$ cat src/rtl/fir_mac_seq.sv
// fir_mac_seq: handshake control and 4-cycle time-multiplexed MAC around a 4-tap sample delay line
module fir_mac_seq #(
  parameter logic signed [11:0] C0 = 12'sd64,
  parameter logic signed [11:0] C1 = 12'sd128,
  parameter logic signed [11:0] C2 = 12'sd128,
  parameter logic signed [11:0] C3 = 12'sd64,
  parameter int OUT_SHIFT = 8
) (
  input  logic               clk,
  input  logic               rst,
  input  logic               in_valid,
  output logic               in_ready,
  input  logic signed [11:0] in_data,
  output logic               sr_shift_en,
  output logic signed [11:0] sr_data,
  input  logic [47:0]        sr_taps,
  input  logic               coef_wr_en,
  input  logic [1:0]         coef_addr,
  input  logic signed [11:0] coef_wr_data,
  output logic               out_valid,
  input  logic               out_ready,
  output logic signed [15:0] out_data,
  output logic               busy
);
  typedef enum logic [1:0] {IDLE, MAC, OUT} state_t;
  localparam logic signed [26:0] HALF = 27'sd1 <<< (OUT_SHIFT - 1);
  state_t state_q, state_d;
  logic [1:0] idx_q, idx_d;
  logic signed [25:0] acc_q, acc_d, sum;
  logic out_valid_q, out_valid_d;
  logic signed [15:0] out_data_q, out_data_d, sat;
  logic signed [11:0] coef_q [4];
  logic signed [11:0] coef_d [4];
  logic signed [11:0] tap;
  logic signed [23:0] prod;
  logic signed [26:0] rnd, shr;
  assign in_ready    = state_q == IDLE;
  assign busy        = state_q != IDLE;
  assign sr_data     = in_data;
  assign sr_shift_en = in_valid & in_ready;
  assign out_valid   = out_valid_q;
  assign out_data    = out_data_q;
  // one product per MAC cycle; the running sum includes it so the last step can feed the output register directly
  always_comb begin
    tap  = idx_q == 2'd0 ? sr_taps[11:0] : idx_q == 2'd1 ? sr_taps[23:12] :
           idx_q == 2'd2 ? sr_taps[35:24] : sr_taps[47:36];
    prod = tap * coef_q[idx_q];
    sum  = (idx_q == 2'd0 ? 26'sd0 : acc_q) + 26'(prod);
    rnd  = 27'(sum) + HALF;
    shr  = rnd >>> OUT_SHIFT;
    sat  = shr > 27'sd32767 ? 16'sh7fff : shr < -27'sd32768 ? 16'sh8000 : shr[15:0];
  end
  // coefficient writes land only while idle, including the cycle a sample is accepted
  always_comb begin
    coef_d = coef_q;
    if (state_q == IDLE && coef_wr_en) coef_d[coef_addr] = coef_wr_data;
  end
  // next-state and datapath updates for IDLE -> MAC x4 -> OUT
  always_comb begin
    state_d     = state_q;
    idx_d       = idx_q;
    acc_d       = acc_q;
    out_valid_d = out_valid_q;
    out_data_d  = out_data_q;
    case (state_q)
      IDLE: begin
        if (in_valid) begin
          state_d = MAC;
          idx_d   = 2'd0;
        end
      end
      MAC: begin
        acc_d = sum;
        idx_d = idx_q + 2'd1;
        if (idx_q == 2'd3) begin
          state_d     = OUT;
          out_valid_d = 1'b1;
          out_data_d  = sat;
        end
      end
      OUT: begin
        if (out_ready) begin
          state_d     = IDLE;
          out_valid_d = 1'b0;
        end
      end
      default: state_d = IDLE;
    endcase
  end
  // state registers with asynchronous active-low reset that discards any in-flight result
  always_ff @(posedge clk or negedge rst) begin
    if (!rst) begin
      state_q     <= IDLE;
      idx_q       <= 2'd0;
      acc_q       <= '0;
      out_valid_q <= 1'b0;
      out_data_q  <= '0;
      coef_q[0]   <= C0;
      coef_q[1]   <= C1;
      coef_q[2]   <= C2;
      coef_q[3]   <= C3;
    end else begin
      state_q     <= state_d;
      idx_q       <= idx_d;
      acc_q       <= acc_d;
      out_valid_q <= out_valid_d;
      out_data_q  <= out_data_d;
      coef_q      <= coef_d;
    end
  end
endmodule

$ cat config.mk
export PLATFORM = asap7
export DESIGN_NAME = fir_mac_seq
export DESIGN_NICKNAME = d
export VERILOG_FILES = /design/src/rtl/fir_mac_seq.sv
export SDC_FILE = /design/constraint.sdc
export NUM_CORES = 1
export LEC_CHECK = 0
export BUFFER_PORTS_ARGS = -buffer_cell BUFx2_ASAP7_75t_R
export CAP_MARGIN = 20
export CORE_ASPECT_RATIO = 1.5
export CORE_UTILIZATION = 60
export CORNER = WC
export CTS_BUF_LIST = BUFx16f_ASAP7_75t_R
export CTS_CLUSTER_SIZE = 40
export DETAILED_ROUTE_END_ITERATION = 7
export GPL_TIMING_DRIVEN = 0
export PLACE_DENSITY_LB_ADDON = 0.05
export SLEW_MARGIN = 20
export SYNTH_ARGS = -nofsm -noshare
export SYNTH_HDL_FRONTEND = slang
export SYNTH_SLANG_ARGS = --single-unit
$ cat constraint.sdc
# times in ps, capacitances in fF
create_clock -name clk -period 2450 [get_ports clk]
set_clock_uncertainty 5 [all_clocks]
set_input_delay 367.5 -clock clk [delete_from_list [all_inputs] [get_ports clk]]
set_output_delay 367.5 -clock clk [all_outputs]
set_load 2 [all_outputs]
==> run summary, run 1 <==
The deepest level of the CTS H-tree came out at 3. The number of gates given a new drive strength after cts came out at 0. The number of antenna repair diodes came out at 0.

Port buffering added just under 100 buffers. The time the final worst path needs with I/O delays and setup came out at 2182 ps. The cell chosen for the clock root is BUFx16f. The number of routed nets with antenna violations is 0.

The number of cells traversed by the worst register-to-register path is 37. The average size of a mapped cell came out at around 0.12 um^2. The startpoint identified for the worst register-to-register timing path is idx_q[1]. The layout has 1725 filler cells. The wire length on M2 came out at 1170 um. In this run the most critical hold path is launched from out_data[15]. The total grt overflow came out at 0. The minimum setup slack in the final design is 268 ps. Setup repair after global routing left no endpoint under its margin. The total number of nets in the final design came out at 1934.

The wire length on M4 came out at approximately 320 um. The count of final max-slew check failures came out at 0. The fmax came out at 458 MHz. Synthesis inferred 95 register bits. The min-delay analysis places its worst path in the category reg -> reg. The synthesis-to-layout area growth is 11.4%. For hold timing, the worst endpoint is out_data[15].

The violation count after the first detailed-routing iteration is 300. The worst setup slack after placement is 264 ps. The reg-to-reg setup timing slack came out at 268 ps.

The clock-pin transition on the worst setup and hold timing paths is 20 ps. The final hold slack is 76.6 ps. The die covers 379 um^2. The sum of M3 wire segment lengths after detailed routing is 2200 um.

TritonCTS built the clock tree. In this run the critical register-to-register path is captured at out_data[9]. The routed design has 3780 um of wire.

The longest clock path from root to sink contains 2 buffers. The sequential cells in the finished layout cover a total of roughly 36 um^2. Routability-driven placement finished with a final weighted congestion of 0.625. The Yosys warning count is 1. Clock latency on the worst-skew pair, taken at its later pin, is about 71 ps. In this run the worst path has a maximum fanout of 10. The initial core utilization is roughly three fifths.

In the final layout, the multi-input gates occupy 128 um^2. The quantity of hold-fixing buffers added after cts came out at 0. After detailed routing, the number of vias per cell comes to 6.77. The netlist area before placement came out at approximately 180 um^2.

The final count of negative-setup-slack endpoints is 0. The number of global-route vias before repair came to 12.4k. The highest metal layer carrying signal wires in the routed design is M5. The width of the die came out at 16.2 um.

The overall die height came out at 23.4 um. The worst hold path depth came out at 1. Global routing used 12.6% of the available tracks. The initialized floorplan defines 78 standard-cell rows. In the synthesized netlist the async set-or-reset flop fraction comes to 100%.

The number of hold violations in the final report is 0. The utilization of the core after routing is between 60% and 70%. The detailed placement HPWL came out at 3300 um.

On the critical path, the stage with the largest delay is an instance of FAx1. For this design the top-level I/O count stands at 111. The type of destination of the critical path is a register. The number of clock sinks is 95. The area inside the core boundary came out at 299 um^2.

The via count is 12.7k. The arrival time reported for the critical path endpoint came out at 2212 ps. The number of iterations in the first detailed-routing pass came out at 4.

The wire length of the first global-routing pass came out at 6110 um. TritonCTS created 9 clock buffers. The peak per-stage delay on the critical path is 151 ps. The number of post-CTS setup repair buffers came out at 0. The distinct cell type count after synthesis is 47. The residual DRC count came out at 0. The per-cell routed wire length is between 2 and 2.5 um. Summed over all failing endpoints, the final setup total negative slack is 0 ps. The sequential element share of the synthesized area is 19.7%.

Headroom to the max-slew limit came out at 32.4%. The maximum number of pins on one net before global-route repair came out at 39. The number of instances in the synthesized netlist came out at roughly 1.5k.

The ratio of cells with drive above 1 in the final layout is 39.1%. The flow ran to the end, and the final reports show no timing, DRC or antenna violations. The category of the most critical setup path is reg -> reg. The final critical path takes up 89.1% of the cycle. Across the run, the number of max-cap violations was 0. For this run, the leading register cell type out of synthesis is DFFASRHQNx1.

The data required time of the worst path came out at 2481 ps. For the pin with the worst max-slew slack, the measured transition is 216 ps. The critical path startpoint category is a register.
-- routing by layer --
metal  track usage (%)  up-vias
M5                2.85        0
M3                30.6      644
M1                   -     4691
M6                   0        0
M2                24.6     7269
M7                   0        -
M4                2.57       58
-- layout make-up --
cell class	instances	area share (%)
multi-input combinational	1054	62.9
inverter	264	5.71
clock inverter	7	0.595
sequential	95	17.7
clock buffer	9	1.42
buffer	87	3.38
tie	95	2.04
timing repair buffer	104	3.99
tap	156	2.24
-- state kept, by name, indices dropped and copies added, names as in the netlist --
signal	cells
coef_q	48
acc_q	26
out_data	16
idx_q	2
state_q	2
out_valid	1
-- through the flow --
step	area [um^2]	std cells
after floorplan	187	1595
after global placement	198	1849
after detailed placement	199	1853
after CTS	203	1869
after global routing	203	1871
final	203	1871
-- layout by cell type (no fill, tap or decap), drive strengths merged, types with 8 or more instances in the layout --
cell,count
TIEHI,95
DFFASRHQN,95
XNOR2,90
AND4,8
OA211,21
FA,145
OR2,59
NAND2,74
OAI21,24
AO221,17
NOR2,116
AO21,118
AOI211,8
OA21,38
INV,269
MAJ,23
BUF,200
AO211,9
XOR2,41
AND3,31
AND2,157
AOI21,14
OR3,19
-- worst max-delay path by stage --
stage | start | endpoint | slack, ps | cells past startpoint
2_1_floorplan | idx_q[1] | out_data[10] | 503 | 36
3_3_place_gp | idx_q[1] | out_data[9] | 280 | 37
3_5_place_dp | idx_q[1] | out_data[9] | 264 | 37
4_1_cts | idx_q[1] | out_data[5] | 258 | 37
5_1_grt | idx_q[1] | out_data[6] | 147 | 37
6_report | idx_q[1] | out_data[9] | 268 | 37
-- worst max-delay path: cells and delay by family, from the launching register on --
| family | cells | cell delay (ps) |
|---|---|---|
| buf+inv | 13 | 622 |
| fa+ha+maj | 6 | 577 |
| simple gates | 9 | 410 |
| compound gates | 7 | 244 |
| xor+xnor | 2 | 139 |
| flops | 1 | 133 |
-- cell families after synthesis --
| group | Yosys count | synth area share [%] |
|---|---|---|
| compound gates | 271 | 16.8 |
| xor+xnor | 131 | 11.5 |
| fa+ha+maj | 168 | 17.9 |
| simple gates | 484 | 24.0 |
| flops | 95 | 19.7 |
| other cells | 1 | 0.0240 |
| buf+inv | 351 | 10.1 |
-- cell usage after synthesis, drive strengths merged, types with 4 or more instances --
master	n	area share (%)
NOR3	4	0.35
DFFASRHQN	95	20
OR3	19	0.91
AOI211	8	0.77
AND4	8	0.45
XOR2	41	3.6
AND2	157	7.6
BUF	87	3.8
AO211	9	1.2
INV	264	6.4
AND5	4	0.45
AO32	6	0.38
AOI21	14	0.89
OAI21	24	1.5
XNOR2	90	7.9
AND3	31	1.5
AO21	118	5.7
MAJ	23	1.7
OR4	6	0.34
OA22	4	0.32
NAND2	74	3.5
OA211	21	1.3
OR2	59	2.8
AO221	17	1.4
OA21	38	2.1
FA	145	16
NOR2	116	5.6
Power of run 1 is left out: the tool's default activity adds up to more than one toggle a clock period on the data nets, which glitch-free logic cannot reach.
==> run 2: changes to the inputs <==
--- a/config.mk
+++ b/config.mk
@@ -6,8 +6,8 @@
 export NUM_CORES = 1
 export LEC_CHECK = 0
-export BUFFER_PORTS_ARGS = -buffer_cell BUFx2_ASAP7_75t_R
+export BUFFER_PORTS_ARGS = -buffer_cell BUFx4_ASAP7_75t_R
 export CAP_MARGIN = 20
 export CORE_ASPECT_RATIO = 1.5
-export CORE_UTILIZATION = 60
+export CORE_UTILIZATION = 45
 export CORNER = WC
 export CTS_BUF_LIST = BUFx16f_ASAP7_75t_R
==> constraint.sdc (replaced) <==
# times in ps, capacitances in fF
create_clock -name clk -period 2450 [get_ports clk]
set_clock_uncertainty 5 [all_clocks]
set_input_delay 122.5 -clock clk [delete_from_list [all_inputs] [get_ports clk]]
set_output_delay 122.5 -clock clk [all_outputs]
set_load 2 [all_outputs]
==> run 2 against run 1 <==
Wire length grew 8.1%. Cell area grew 2.0%. Clock-buffer cell count stayed put. First-iteration DRC count is 14% higher.
==> run summary, run 2 (synthesis results as in run 1) <==
The arrival time reported for the critical path endpoint is 2219 ps (was 2212 ps). The clock-pin transition on the worst setup and hold timing paths came out at 20 ps (about the same). The cell class contributing the biggest share of worst-path delay is buffers and inverters (unchanged). The highest net fanout along the worst path was 10 (unchanged). The total number of nets in the final design came out at 1934 (unchanged).

The wire length of the first global-routing pass came out at 6470 um (was 6110 um). The number of port buffers is 98 (unchanged). The total CTS buffers came to 9 (unchanged).

The count of final max-slew check failures is 0 (unchanged). The final count of negative-setup-slack endpoints is 0 (unchanged). The fmax is 457 MHz (was 458 MHz). The worst max-slew margin expressed relative to the limit came out at 33.4% (was 32.4%).

The number of post-CTS setup repair buffers came to 0 (unchanged). The clock tree from TritonCTS is done (unchanged). The sum of M3 wire segment lengths after detailed routing is 2360 um (was 2200 um).

The overall routed net length came to 4090 um (was 3780 um). The number of buffer and inverter instances along the worst setup path is 13 (unchanged). The number of gates given a new drive strength after cts is 0 (unchanged). Outcome: completed (unchanged).

The fill cell instance count of the final layout is 2278 (was 1725). The most common cell after layout, fill and taps aside is INVx1 (unchanged). The placer congestion estimate is 0.587 (was 0.625).

The cell with the largest stage delay on the worst path was FAx1 (unchanged). The maximum number of pins on one net before global-route repair is 42 (was 39). The violation count after the first detailed-routing iteration came to 342 (was 300). The deepest level of the CTS H-tree is 3 (unchanged). The area used by multi-input combinational logic is 128 um^2 (unchanged). The clock latency reported for the late side of the worst-skew pair came out at 73 ps (was 71 ps). The number of antenna repair diodes came out at 0 (unchanged). The area enclosed by the die boundary came out at 492 um^2 (was 379 um^2). The category of the most critical setup path is reg -> reg (unchanged).

The register with the most flip-flops was coef_q (unchanged). The cell chosen for the clock root is BUFx16f (unchanged). The area inside the core boundary came out at 403 um^2 (was 299 um^2). The type of destination of the critical path is a register (unchanged). The start point of the critical path is idx_q[1] (unchanged). The number of buffers on the longest clock path came to 2 (unchanged).

The initial core utilization came out at 45.2% (was 61.0%). The standard-cell row count is 91 (was 78). The number of max-capacitance violations reported came to 0 (unchanged). The overall die height came to 26.7 um (was 23.4 um).

The total grt overflow is 0 (unchanged). The path class of the lowest-slack min-delay path is in -> async (was reg -> reg). The per-cell routed wire length came out at 2.16 um (was 2.02 um). The critical path startpoint category is a register (unchanged).

The final hold slack is 42.2 ps (was 76.6 ps). RSZ-0062 raised after global routing: no (unchanged). The final cycle utilization of the critical path came out at 89.2% (was 89.1%). The number of iterations in the first detailed-routing pass came out at 4 (unchanged). The quantity of hold-fixing buffers added after cts came to 0 (unchanged). The wire length on M4 is 246 um (was 322 um). The count of boundary I/O pins came out at 111 (unchanged). The wire length on M2 came out at 1420 um (was 1170 um).

The end of the worst register-to-register path is out_data[5] (was out_data[9]). The number of global-route vias before repair came out at 12.3k (was 12.4k). Most frequent cells in the layout: INVx1, AND2x2, FAx1 (was INVx1, BUFx2, AND2x2). The vias per cell is 6.55 (was 6.77).

The total negative slack came out at 0 ps (unchanged). The number of cells traversed by the worst register-to-register path is 37 (unchanged). The time the final worst path needs with I/O delays and setup is 2186 ps (was 2182 ps). The reg-to-reg setup timing slack came to 264 ps (was 268 ps). The number of hold violations in the final report is 0 (unchanged). The critical register-to-register path startpoint is idx_q[1] (unchanged). The width of the die came out at 18.4 um (was 16.2 um). The synthesis-to-layout area growth is 13.7% (was 11.4%). The actual transition at the worst max-transition pin came out at 213 ps (was 216 ps). The number of flip-flops in the largest register was 48 (unchanged). The ratio of cells with drive above 1 in the final layout is 39.1% (unchanged). The global-route usage over all layers is 10.4% (was 12.6%).

The via count came out at 12.4k (was 12.7k). The data required time of the worst path came out at 2483 ps (was 2481 ps). The peak per-stage delay on the critical path came to 142 ps (was 151 ps). The detailed placement HPWL is 3550 um (was 3300 um). The number of clock sinks was 95 (unchanged). The residual DRC count is 0 (unchanged). The number of routed nets with antenna violations came out at 0 (unchanged). The storage element area is 36.0 um^2 (unchanged).
==> run 2: layer usage <==
metal	global-route usage, %	part of all wire (%)
M7	0	0
M2	21.0	35
M3	24.9	58
M6	0	0
M5	1.96	1.7
M4	2.08	6.0
==> run 2: final cells by class <==
class / count / share of cell area, %
Clock buffer: 9 / 1.39
Inverter: 264 / 5.59
Timing Repair Buffer: 104 / 5.35
Clock inverter: 7 / 0.766
Tie cell: 95 / 2.00
Multi-Input combinational cell: 1054 / 61.7
Tap cell: 182 / 2.56
Buffer: 87 / 3.31
Sequential cell: 95 / 17.4
==> run 2: worst max-delay path by stage <==
stage                     cells past startpoint            to  slack [ps]
after floorplan                              36  out_data[10]         503
after CTS                                    37   out_data[5]         249
after detailed placement                     37  out_data[12]         255
after global placement                       37  out_data[13]         255
final                                        37   out_data[5]         264
after global routing                         37  out_data[12]         162
==> run 2: per-stage QoR <==
stage / worst slack, ps / std cells / utilization [%] / cell area (um^2)
after floorplan: 503 / 1595 / - / 187
after global placement: 255 / 1875 / 50.1 / 202
after detailed placement: 255 / 1879 / 50.3 / 203
after CTS: 249 / 1895 / 51.4 / 207
after global routing: 162 / 1897 / 51.4 / 207
final: 264 / 1897 / 51.4 / 207
Power of run 2 is left out for the same reason.
==> run 3: changes to the inputs <==
Settings changed: ABC_AREA from default to 1, RECOVER_POWER from default to 50.
==> run 3 against run 2 <==
Wire length down 4.0%. Synthesized cell count up 4.9%. Global-route usage down 0.15 points. Register-to-register slack better by 320 ps. Final cell count up 3.7%. Critical path depth down 5. Critical path type unchanged. Critical endpoint is now out_data[7]. Highest routed layer unchanged.
==> run summary, run 3 <==
The highest net fanout along the worst path is 10 (unchanged). The number of flip-flops in the largest register is 48 (unchanged). The number of antenna repair diodes is 0 (unchanged). The M4 global-route usage is 1.97% (was 2.08%). The width of the die came out at 18.4 um (about the same). The actual transition at the worst max-transition pin is 311 ps (was 213 ps). The cell that appears most often on the critical path is AOI21x1.

The vias per cell came out at 6.23 (was 6.55). The type of destination of the critical path is a register (unchanged). Most frequent cells in the layout: INVx1, NOR2x1, FAx1 (was INVx1, AND2x2, FAx1).

The most frequently used cell type in the post-synthesis netlist is INVx1 (unchanged). The time the final worst path needs with I/O delays and setup came out at 1870 ps (was 2186 ps). The category of the most critical setup path is reg -> reg (unchanged).

The cell chosen for the clock root is BUFx16f (unchanged). The final count of negative-setup-slack endpoints is 0 (unchanged). The utilization of the core after routing is 51.7% (was 51.4%).

The quantity of hold-fixing buffers added after cts is 0 (unchanged). Main area contributors after synthesis: DFFASRHQNx1, FAx1, INVx1 (was DFFASRHQNx1, FAx1, XNOR2x2). The number of hold violations in the final report came to 0 (unchanged).

The number of routed nets with antenna violations came out at 0 (unchanged). The standard-cell row count came to 90 (was 91). The distinct cell type count after synthesis came out at 37 (was 47).

The placer congestion estimate came to 0.588 (was 0.587). The maximum number of pins on one net before global-route repair came out at 44 (was 42). The initial core utilization is 45.7% (was 45.2%). The critical path startpoint category is a register (unchanged).

The cell total after placement came out at 1949 (was 1879). The global-route track usage on M3 was 24.5% (was 24.9%). The sequential element share of the synthesized area was 19.8% (was 19.7%). The violation count after the first detailed-routing iteration came to 270 (was 342). The top cell type by total area after synthesis is DFFASRHQNx1 (unchanged). The async set or reset register ratio after synthesis came to 100% (unchanged). The number of post-CTS setup repair buffers is 0 (unchanged).

The cell with the largest stage delay on the worst path is FAx1 (unchanged). The clock latency reported for the late side of the worst-skew pair is 72 ps (was 73 ps). The deepest level of the CTS H-tree is 3 (unchanged). The most used routing layer is M3 (unchanged). RSZ-0062 raised after global routing: no (unchanged).

The share of the synthesized area in the top cell type was 19.8% (was 19.7%). The storage element area came out at 36.0 um^2 (unchanged). The detailed placement HPWL is 3490 um (was 3550 um).

The total number of nets in the final design is 2006 (was 1934). The wire length of the first global-routing pass is 6380 um (was 6470 um). The final cycle utilization of the critical path came out at 76.3% (was 89.2%).

The start point of the critical path is idx_q[0] (was idx_q[1]). The via count came to 12.3k (was 12.4k). The M2 capacity usage during global routing is 20.5% (was 21.0%).

The global-route usage over all layers was 10.3% (was 10.4%). The per-cell routed wire length came out at 2.00 um (was 2.16 um). The residual DRC count is 0 (unchanged). The area inside the core boundary is 398 um^2 (was 403 um^2).

The number of max-capacitance violations reported is 0 (unchanged). The ratio of cells with drive above 1 in the final layout was 26.9% (was 39.1%). The path class of the lowest-slack min-delay path is in -> async (unchanged). The number of gates given a new drive strength after cts is 0 (unchanged). The peak per-stage delay on the critical path came out at 193 ps (was 142 ps). The number of iterations in the first detailed-routing pass is 4 (unchanged). The total grt overflow is 0 (unchanged).

The netlist area before placement came out at 182 um^2 (about the same). The most common cell after layout, fill and taps aside was INVx1 (unchanged). Outcome: completed (unchanged). The fill cell instance count of the final layout is 2304 (was 2278). The overall routed net length is 3930 um (was 4090 um). The primary flip-flop cell chosen by synthesis mapping is DFFASRHQNx1 (unchanged). The average size of a mapped cell came to 0.115 um^2 (was 0.122 um^2). The critical register-to-register path startpoint is idx_q[0] (was idx_q[1]). The number of clock sinks was 95 (unchanged). Cell types with the highest counts after synthesis: INVx1, NOR2x1, FAx1 (was INVx1, AND2x2, FAx1).

The total CTS buffers came out at 9 (unchanged). The area used by multi-input combinational logic is 123 um^2 (was 128 um^2). The count of boundary I/O pins came out at 111 (unchanged). The number of port buffers came out at 98 (unchanged).

The number of instances in the synthesized netlist came out at 1575 (was 1501). The count of final max-slew check failures is 0 (unchanged). The Yosys warning count came out at 1 (unchanged). The number of global-route vias before repair came out at 12.3k (about the same).

The overall die height came out at 26.6 um (was 26.7 um). The clock-pin transition on the worst setup and hold timing paths was 21 ps (was 20 ps). The number of buffers on the longest clock path came to 2 (unchanged).

The arrival time reported for the critical path endpoint came out at 1922 ps (was 2219 ps). The total negative slack came out at 0 ps (unchanged). The worst max-slew margin expressed relative to the limit came out at 2.81% (was 33.4%). The flip-flop and latch count after synthesis came out at 95 (unchanged). The clock tree from TritonCTS was done (unchanged). The number of non-filler instances in the completed layout was 1967 (was 1897). The fmax was 535 MHz (was 457 MHz). The register with the most flip-flops is coef_q (unchanged). The data required time of the worst path came out at 2502 ps (was 2483 ps). The area enclosed by the die boundary came out at 490 um^2 (was 492 um^2). The synthesis-to-layout area growth is 13.2% (was 13.7%).
-- run 3: cell types whose count changed after synthesis, moves of 25 or more --
cell / before / now
AOI21x1: 14 / 64
OAI21x1: 24 / 64
OR2x2: 59 / 7
NOR2x1: 116 / 190
INVx1: 261 / 381
XNOR2x2: 89 / 22
AND2x2: 155 / 130
XOR2x2: 41 / 92
-- run 3: through the flow --
step / setup WS [ps] / hold WS (ps) / instance area (um^2)
after floorplan: 757 / 74.7 / 186
after global placement: 498 / 79.5 / 201
after detailed placement: 491 / 80.4 / 202
after CTS: 488 / 33.4 / 206
after global routing: 478 / 56.0 / 206
final: 580 / 55.4 / 206
-- run 3: final timing paths --
kind                               end  slack, ps  cells past startpoint
max                        out_data[7]        580                     32
min                          acc_q[25]         55                      1
max reg2reg                out_data[7]        580                     32
min reg2reg                  out_valid         80                      1
max in group asynchronous   coef_q[19]       2106                      2
min in group clk             out_valid         80                      1
-- run 3: routing by layer --
| layer | share of wire (%) | routed length, um |
|---|---|---|
| M2 | 33 | 1310 |
| M3 | 59 | 2300 |
| M4 | 5.8 | 229 |
| M5 | 2.2 | 86 |
| M6 | 0 | 0 |
| M7 | 0 | 0 |
-- run 3: final cells by class --
type,instances,area share [%]
flip-flops and latches,95,17.5
inverters,390,8.36
clock inverters,7,0.687
well taps,180,2.55
tie cells,95,2.02
multi-input cells,1022,59.8
repair buffers,102,5.00
plain buffers,67,2.71
clock buffers,9,1.40
-- run 3: worst max-delay path: cells and delay by family, from the launching register on --
kind                       cells  cell delay, ps
adders and majority gates      3             425
and+or+nand+nor               10             393
AOI/OAI and AO/OA             10             382
buffers and inverters          7             378
xor gates and xnor gates       2             135
DFF                            1             125
-- run 3: cell families after synthesis --
kind of cell,synth area share [%]
simple gates,23.0
compound gates,18.1
fa+ha+maj,16.5
buf+inv,12.5
xor+xnor,10.1
flops,19.8
other cells,0.0241
Power of run 3 is left out for the same reason.
